File: src/rtl/region_load_tracker.sv
// Per-region load/OID tracker with a single-slot partial-reconfiguration sequencer.
// Define REGION_TRACKER_ERR_EN to enable the sticky err_underflow flag and cfg range check.
module region_load_tracker #(
    parameter int N_REGIONS         = 4,
    parameter int OPERATOR_ID_WIDTH = 4,
    parameter int QDEPTH            = 16,
    localparam int PNTR_BITS = $clog2(QDEPTH),
    localparam int RB        = (N_REGIONS > 1) ? $clog2(N_REGIONS) : 1,
    localparam int W         = OPERATOR_ID_WIDTH + PNTR_BITS
) (
    input  logic                         aclk,
    input  logic                         areset,
    input  logic                         disp_valid,
    output logic                         disp_ready,
    input  logic [RB-1:0]                disp_region,
    input  logic [N_REGIONS-1:0]         cmpl_valid,
    input  logic                         cfg_valid,
    output logic                         cfg_ready,
    input  logic [RB-1:0]                cfg_region,
    input  logic [OPERATOR_ID_WIDTH-1:0] cfg_oid,
    output logic                         pr_start,
    output logic [RB-1:0]                pr_region,
    input  logic                         pr_done,
    output logic [N_REGIONS*W-1:0]       region_stats_out,
    output logic                         err_underflow
);

    typedef enum logic [1:0] {IDLE, DRAIN, PR_REQ, PR_WAIT} state_t;

    localparam logic [PNTR_BITS-1:0] LOAD_MAX = '1;

    state_t                       state, state_nxt;
    logic [PNTR_BITS-1:0]         load     [N_REGIONS];
    logic [PNTR_BITS-1:0]         load_nxt [N_REGIONS];
    logic [OPERATOR_ID_WIDTH-1:0] oid      [N_REGIONS];
    logic [OPERATOR_ID_WIDTH-1:0] pend_oid;
    logic [N_REGIONS-1:0]         inc;
    logic [PNTR_BITS-1:0]         disp_load;
    logic                         disp_hit;
    logic                         disp_locked;
    logic                         busy;
    logic                         pr_load_zero;
    logic                         cfg_take;

    assign busy = (state != IDLE);

    always_comb begin
        disp_load = '0;
        disp_hit  = 1'b0;
        for (int i = 0; i < N_REGIONS; i++) begin
            if (disp_region == RB'(i)) begin
                disp_load = load[i];
                disp_hit  = 1'b1;
            end
        end
    end

    assign disp_locked = busy && (pr_region == disp_region);
    assign disp_ready  = disp_hit && (disp_load != LOAD_MAX) && !disp_locked;

    // Dispatch and completion in the same cycle cancel; completions at zero clamp.
    always_comb begin
        for (int i = 0; i < N_REGIONS; i++) begin
            inc[i]      = disp_valid && disp_ready && (disp_region == RB'(i));
            load_nxt[i] = load[i];
            if (inc[i] && !cmpl_valid[i])
                load_nxt[i] = load[i] + PNTR_BITS'(1);
            else if (cmpl_valid[i] && !inc[i] && (load[i] != '0))
                load_nxt[i] = load[i] - PNTR_BITS'(1);
        end
    end

    always_comb begin
        pr_load_zero = 1'b0;
        for (int i = 0; i < N_REGIONS; i++)
            if (pr_region == RB'(i))
                pr_load_zero = (load_nxt[i] == '0);
    end

`ifdef REGION_TRACKER_ERR_EN
    logic                 cfg_oor;
    logic [N_REGIONS-1:0] uf;
    logic                 err_q;

    if (N_REGIONS < (1 << RB)) begin : g_oor
        assign cfg_oor = (cfg_region >= RB'(N_REGIONS));
    end else begin : g_no_oor
        assign cfg_oor = 1'b0;
    end

    always_comb begin
        for (int i = 0; i < N_REGIONS; i++)
            uf[i] = cmpl_valid[i] && !inc[i] && (load[i] == '0);
    end

    assign cfg_take = (state == IDLE) && cfg_valid && !cfg_oor;

    always_ff @(posedge aclk or posedge areset) begin
        if (areset)
            err_q <= 1'b0;
        else if ((|uf) || ((state == IDLE) && cfg_valid && cfg_oor))
            err_q <= 1'b1;
    end

    assign err_underflow = err_q;
`else
    assign cfg_take      = (state == IDLE) && cfg_valid;
    assign err_underflow = 1'b0;
`endif

    always_ff @(posedge aclk or posedge areset) begin
        if (areset)
            state <= IDLE;
        else
            state <= state_nxt;
    end

    always_comb begin
        state_nxt = state;
        unique case (state)
            IDLE:    if (cfg_take)     state_nxt = DRAIN;
            DRAIN:   if (pr_load_zero) state_nxt = PR_REQ;
            PR_REQ:                    state_nxt = PR_WAIT;
            PR_WAIT: if (pr_done)      state_nxt = IDLE;
            default:                   state_nxt = IDLE;
        endcase
    end

    always_comb begin
        cfg_ready = 1'b0;
        pr_start  = 1'b0;
        unique case (state)
            IDLE:    cfg_ready = 1'b1;
            PR_REQ:  pr_start  = 1'b1;
            default: ;
        endcase
    end

    always_ff @(posedge aclk or posedge areset) begin
        if (areset) begin
            pr_region <= '0;
            pend_oid  <= '0;
            for (int i = 0; i < N_REGIONS; i++) begin
                load[i] <= '0;
                oid[i]  <= '0;
            end
        end else begin
            if (cfg_take) begin
                pr_region <= cfg_region;
                pend_oid  <= cfg_oid;
            end
            for (int i = 0; i < N_REGIONS; i++) begin
                load[i] <= load_nxt[i];
                if ((state == PR_WAIT) && pr_done && (pr_region == RB'(i)))
                    oid[i] <= pend_oid;
            end
        end
    end

    // A region under reconfiguration advertises full load so nobody targets it.
    for (genvar g = 0; g < N_REGIONS; g++) begin : g_stats
        logic locked;
        assign locked = busy && (pr_region == RB'(g));
        assign region_stats_out[g*W +: W] =
            {oid[g], (locked ? LOAD_MAX : load[g])};
    end

endmodule
File: config.mk
export PLATFORM = asap7
export DESIGN_NAME = region_load_tracker
export DESIGN_NICKNAME = d
export VERILOG_FILES = /design/src/rtl/region_load_tracker.sv
export SDC_FILE = /design/constraint.sdc
export NUM_CORES = 1
export LEC_CHECK = 0
export BUFFER_PORTS_ARGS = -buffer_cell BUFx3_ASAP7_75t_R
export CORE_AREA = 1 1 9.4 9.6
export CORNER = BC
export DETAILED_ROUTE_END_ITERATION = 8
export DIE_AREA = 0 0 10.4 10.6
export MAX_ROUTING_LAYER = M5
export PLACE_DENSITY = 0.85
export SYNTH_ARGS = -nofsm -noshare
export SYNTH_HDL_FRONTEND = slang
export SYNTH_SLANG_ARGS = --single-unit
File: constraint.sdc
# times in ps, capacitances in fF
create_clock -name aclk -period 575 [get_ports aclk]
set_clock_uncertainty 5 [all_clocks]
set_input_delay 0 -clock aclk [delete_from_list [all_inputs] [get_ports aclk]]
set_output_delay 0 -clock aclk [all_outputs]
set_load 3 [all_outputs]
==> impl_metrics.csv <==
group,metric,value,unit
status,run_status,"finished, final reports clean",
final_layout,finish.net_count,468,
grt,vias_in_the_first_global_route,3221,
timing,final-max-slew-violation-count,0,
synth,synth_top_area_frac,0.3578,
critical_path,worst-path-buf-inv,2,
timing,setup-violations-final,0,
clock_tree,clock_tree.buffer_depth,2,
floorplan,start_util,0.6050,
drt,via_per_inst,6.615,
synth,most_repeated_cell_in_the_gate_level_netlist_after_synthesis,"INVx1_ASAP7_75t_R",
grt,grt_remaining_overflow,0,
clock_tree,postCtsResizedCells,0,
drt,via_count,3400,
final_layout,diodes,0,
synth,ys_warn_count,1,
grt,grt_max_degree,41,
drt,route.antenna.remaining_nets,0,
synth,synth_common_cells,"INVx1_ASAP7_75t_R (60), NAND2x1_ASAP7_75t_R (41), DFFASRHQNx1_ASAP7_75t_R (40)",
clock_tree,cts-htree-levels,2,
clock_tree,cts_sinks,40,
floorplan,io-pin-count,55,
hold_path,timing.hold.worst.class,"in -> reg",
timing,relSlewSlack,0.2254,
synth,synth_seq_cells,40,
clock_tree,number_of_buffers_created_by_cts,5,
placed_design,placed_cell_area,48.60,um2
clock_tree,worst_skew_pair.late_latency,41,ps
drt,first_drt_iteration_drcs,90,
critical_path,critical_path_class,"reg -> reg",
floorplan,number_of_placement_rows,31,
final_layout,drive_gt1_frac,0.3717,
critical_path,cp-end-kind,"flip-flop",
pwr,cellLeakagePower,29.27,nW
synth,fraction_of_synthesis_flops_using_an_asynchronous_set_or_reset_pin,1.000,
clock_tree,root_buffer_cell,"BUFx2_ASAP7_75t_R",
timing,final.period_utilization,0.5714,
grt,grt_pass1_wl,1407,um
drt,post_drt_wl_per_cell,1.665,um
floorplan,die_h,10.60,um
critical_path,crit_family,"simple AND/OR/NAND/NOR gates",
placed_design,dp_hpwl,627.6,um
hold_path,worst_hold_path.num_cells,5,
timing,grt_setup_unrepaired,"false",
critical_path,start_kind,"flip-flop",
final_layout,finalInstanceArea,52.08,um2
synth,seq_area_frac_synth,0.3578,
critical_path,cpMaxStageDelayCell,"DFFASRHQNx1_ASAP7_75t_R",
synth,synth_cells,331,
timing,fmax,3044,MHz
drt,drc,0,
critical_path,timing.critical_path.depth,11,
timing,final.setup.tns,0,ps
floorplan,die_width,10.40,um
synth,cell_types_occupying_the_most_area_after_synthesis,"DFFASRHQNx1_ASAP7_75t_R (36%), NAND2x1_ASAP7_75t_R (8.5%), INVx1_ASAP7_75t_R (6.2%)",
timing,hold_vio_cnt_final,0,
floorplan,design.die.area,110.2,um2
synth,synth_ff_type,"DFFASRHQNx1_ASAP7_75t_R",
final_layout,syn2layout_area_growth,22.88,%
run,maxCapViolCount,0,
timing,worst_slew_pin_slew,247.9,ps
drt,totalWireLength,856,um
synth,largest_area_contributor_in_the_netlist,"DFFASRHQNx1_ASAP7_75t_R",
placed_design,place_congestion,0.6615,
critical_path,crit_path_max_incr_delay,66,ps
synth,post_synthesis_instance_area,42.38,um2
clock_tree,clk_pin_slew_worst_paths,31,ps
timing,fin_hold_ws,2.466,ps
critical_path,critical_path.max_fanout,9,
critical_path,count_of_cells_along_the_worst_register_to_register_path,11,
critical_path,required_time_worst_endpoint,601,ps
drt,firstDrtPassIters,4,
clock_tree,tritoncts_clock_tree,"built",
pwr,vdd_ir_drop_max,3.393,mV
timing,fin_crit,328.5,ps
placed_design,io_buffers,53,
critical_path,critical_path_arrival,354,ps
grt,grtUsageTotal,0.1252,
synth,syn-mean-instance-area,0.1280,um2
pwr,power_per_cell_area,14140,nW/um2
synth,synth_cell_types,46,
floorplan,design.core.area,70.06,um2
critical_path,cp_cell_sequence,"NAND2x2 -> INVx3 -> OR3x2 -> AND5x2 -> AND2x4 -> OR3x1 -> OA211x2 -> AND5x1 -> OR4x1 -> OAI21x1 -> BUFx2",
==> layer usage <==
layer / up-vias / track usage / wire length [um]
M7: - / - / 0
M2: 1779 / 0.2081 / 299
M1: 1318 / - / -
M5: 0 / 0.03156 / 43
M4: 55 / 0.02395 / 81
M3: 248 / 0.2036 / 431
M6: 0 / - / 0
==> metrics by stage <==
step | util | setup slack, ps | cells | power, W
after floorplan | - | 289.3 | 370 | 0.0005754
after global placement | 0.6937 | 268.6 | 467 | 0.0006578
after detailed placement | 0.6937 | 265.6 | 467 | 0.0006628
after CTS | 0.7434 | 250.0 | 514 | 0.0007351
after global routing | 0.7434 | 241.4 | 514 | 0.0007614
final | 0.7434 | 246.5 | 514 | 0.0007365
==> power by group <==
| group | internal, W | leakage (nW) | total (W) | switching [W] |
|---|---|---|---|---|
| registers | 0.000174 | 4.78 | 0.000249 | 0.0000747 |
| logic | 0.000215 | 24.1 | 0.000433 | 0.000218 |
| clock network | 0.0000160 | 0.429 | 0.0000548 | 0.0000388 |
==> timing repair <==
item | CTS | global route
hold buffers | 39 | 0
endpoints found under the hold margin | 23 | 0
setup buffers | 0 | 0
==> state kept, by name (all words and copies together) (netlist names) <==
name,cells
load,16
region_stats_out,16
state,2
pend_oid,4
pr_region,2
==> path summary, 6_finish.rpt <==
| path | from | endpoint | slack, ps |
|---|---|---|---|
| max | state[0]$_DFFE_PP0P_ | state[0]$_DFFE_PP0P_ | 246 |
| min | cfg_valid | pr_region[1]$_DFFE_PP0P_ | 2 |
| max reg2reg | state[0]$_DFFE_PP0P_ | state[0]$_DFFE_PP0P_ | 246 |
| min reg2reg | region_stats_out[28]$_DFFE_PP0P_ | region_stats_out[28]$_DFFE_PP0P_ | 35 |
| max in group asynchronous | areset | load[13]$_DFF_PP0_ | 512 |
| min in group asynchronous | areset | load[11]$_DFF_PP0_ | 11 |
==> area by class of cell <==
class | count | area (um2)
clock buffers | 5 | 0.3645
clock inverters | 3 | 0.2770
fillers | 352 | 17.98
inverters | 61 | 2.697
multi-input cells | 210 | 22.50
flip-flops and latches | 40 | 15.16
well taps | 62 | 1.808
tie cells | 41 | 1.793
repair buffers | 92 | 7.480
==> tightest hold or removal path: cells and delay by family <==
kind,cells,cell delay (ps)
AOI/OAI and AO/OA,2,27
buffers and inverters,3,37
==> kinds of logic after synthesis <==
| kind of cell | synth area share |
|---|---|
| compound gates | 0.1792 |
| other cells | 0.002064 |
| flops | 0.3578 |
| xor+xnor | 0.01892 |
| simple gates | 0.3326 |
| buf+inv | 0.1094 |
==> placed cells by master (no fill, tap or decap), types with 2 or more instances in the layout <==
cell type                count
AND2x2_ASAP7_75t_R          10
AND3x1_ASAP7_75t_R          25
AND4x1_ASAP7_75t_R          10
AND4x2_ASAP7_75t_R           5
AND5x1_ASAP7_75t_R           7
AO21x1_ASAP7_75t_R          10
AO32x1_ASAP7_75t_R           2
AOI211x1_ASAP7_75t_R         2
AOI21x1_ASAP7_75t_R         12
AOI221x1_ASAP7_75t_R         2
AOI22x1_ASAP7_75t_R          3
BUFx2_ASAP7_75t_R           44
BUFx3_ASAP7_75t_R           53
DFFASRHQNx1_ASAP7_75t_R     40
INVx1_ASAP7_75t_R           60
INVx3_ASAP7_75t_R            2
INVx5_ASAP7_75t_R            2
NAND2x1_ASAP7_75t_R         41
NAND2x2_ASAP7_75t_R          4
NOR2x1_ASAP7_75t_R           6
NOR3x1_ASAP7_75t_R           3
OA211x2_ASAP7_75t_R          3
OA21x2_ASAP7_75t_R          19
OA31x2_ASAP7_75t_R           3
OAI21x1_ASAP7_75t_R          2
OR2x2_ASAP7_75t_R            5
OR3x1_ASAP7_75t_R            7
OR3x2_ASAP7_75t_R            2
OR3x4_ASAP7_75t_R            2
OR4x1_ASAP7_75t_R            5
OR4x2_ASAP7_75t_R            3
OR5x1_ASAP7_75t_R            2
TIEHIx1_ASAP7_75t_R         40
XNOR2x2_ASAP7_75t_R          5
(Power assumes the default switching activity.)
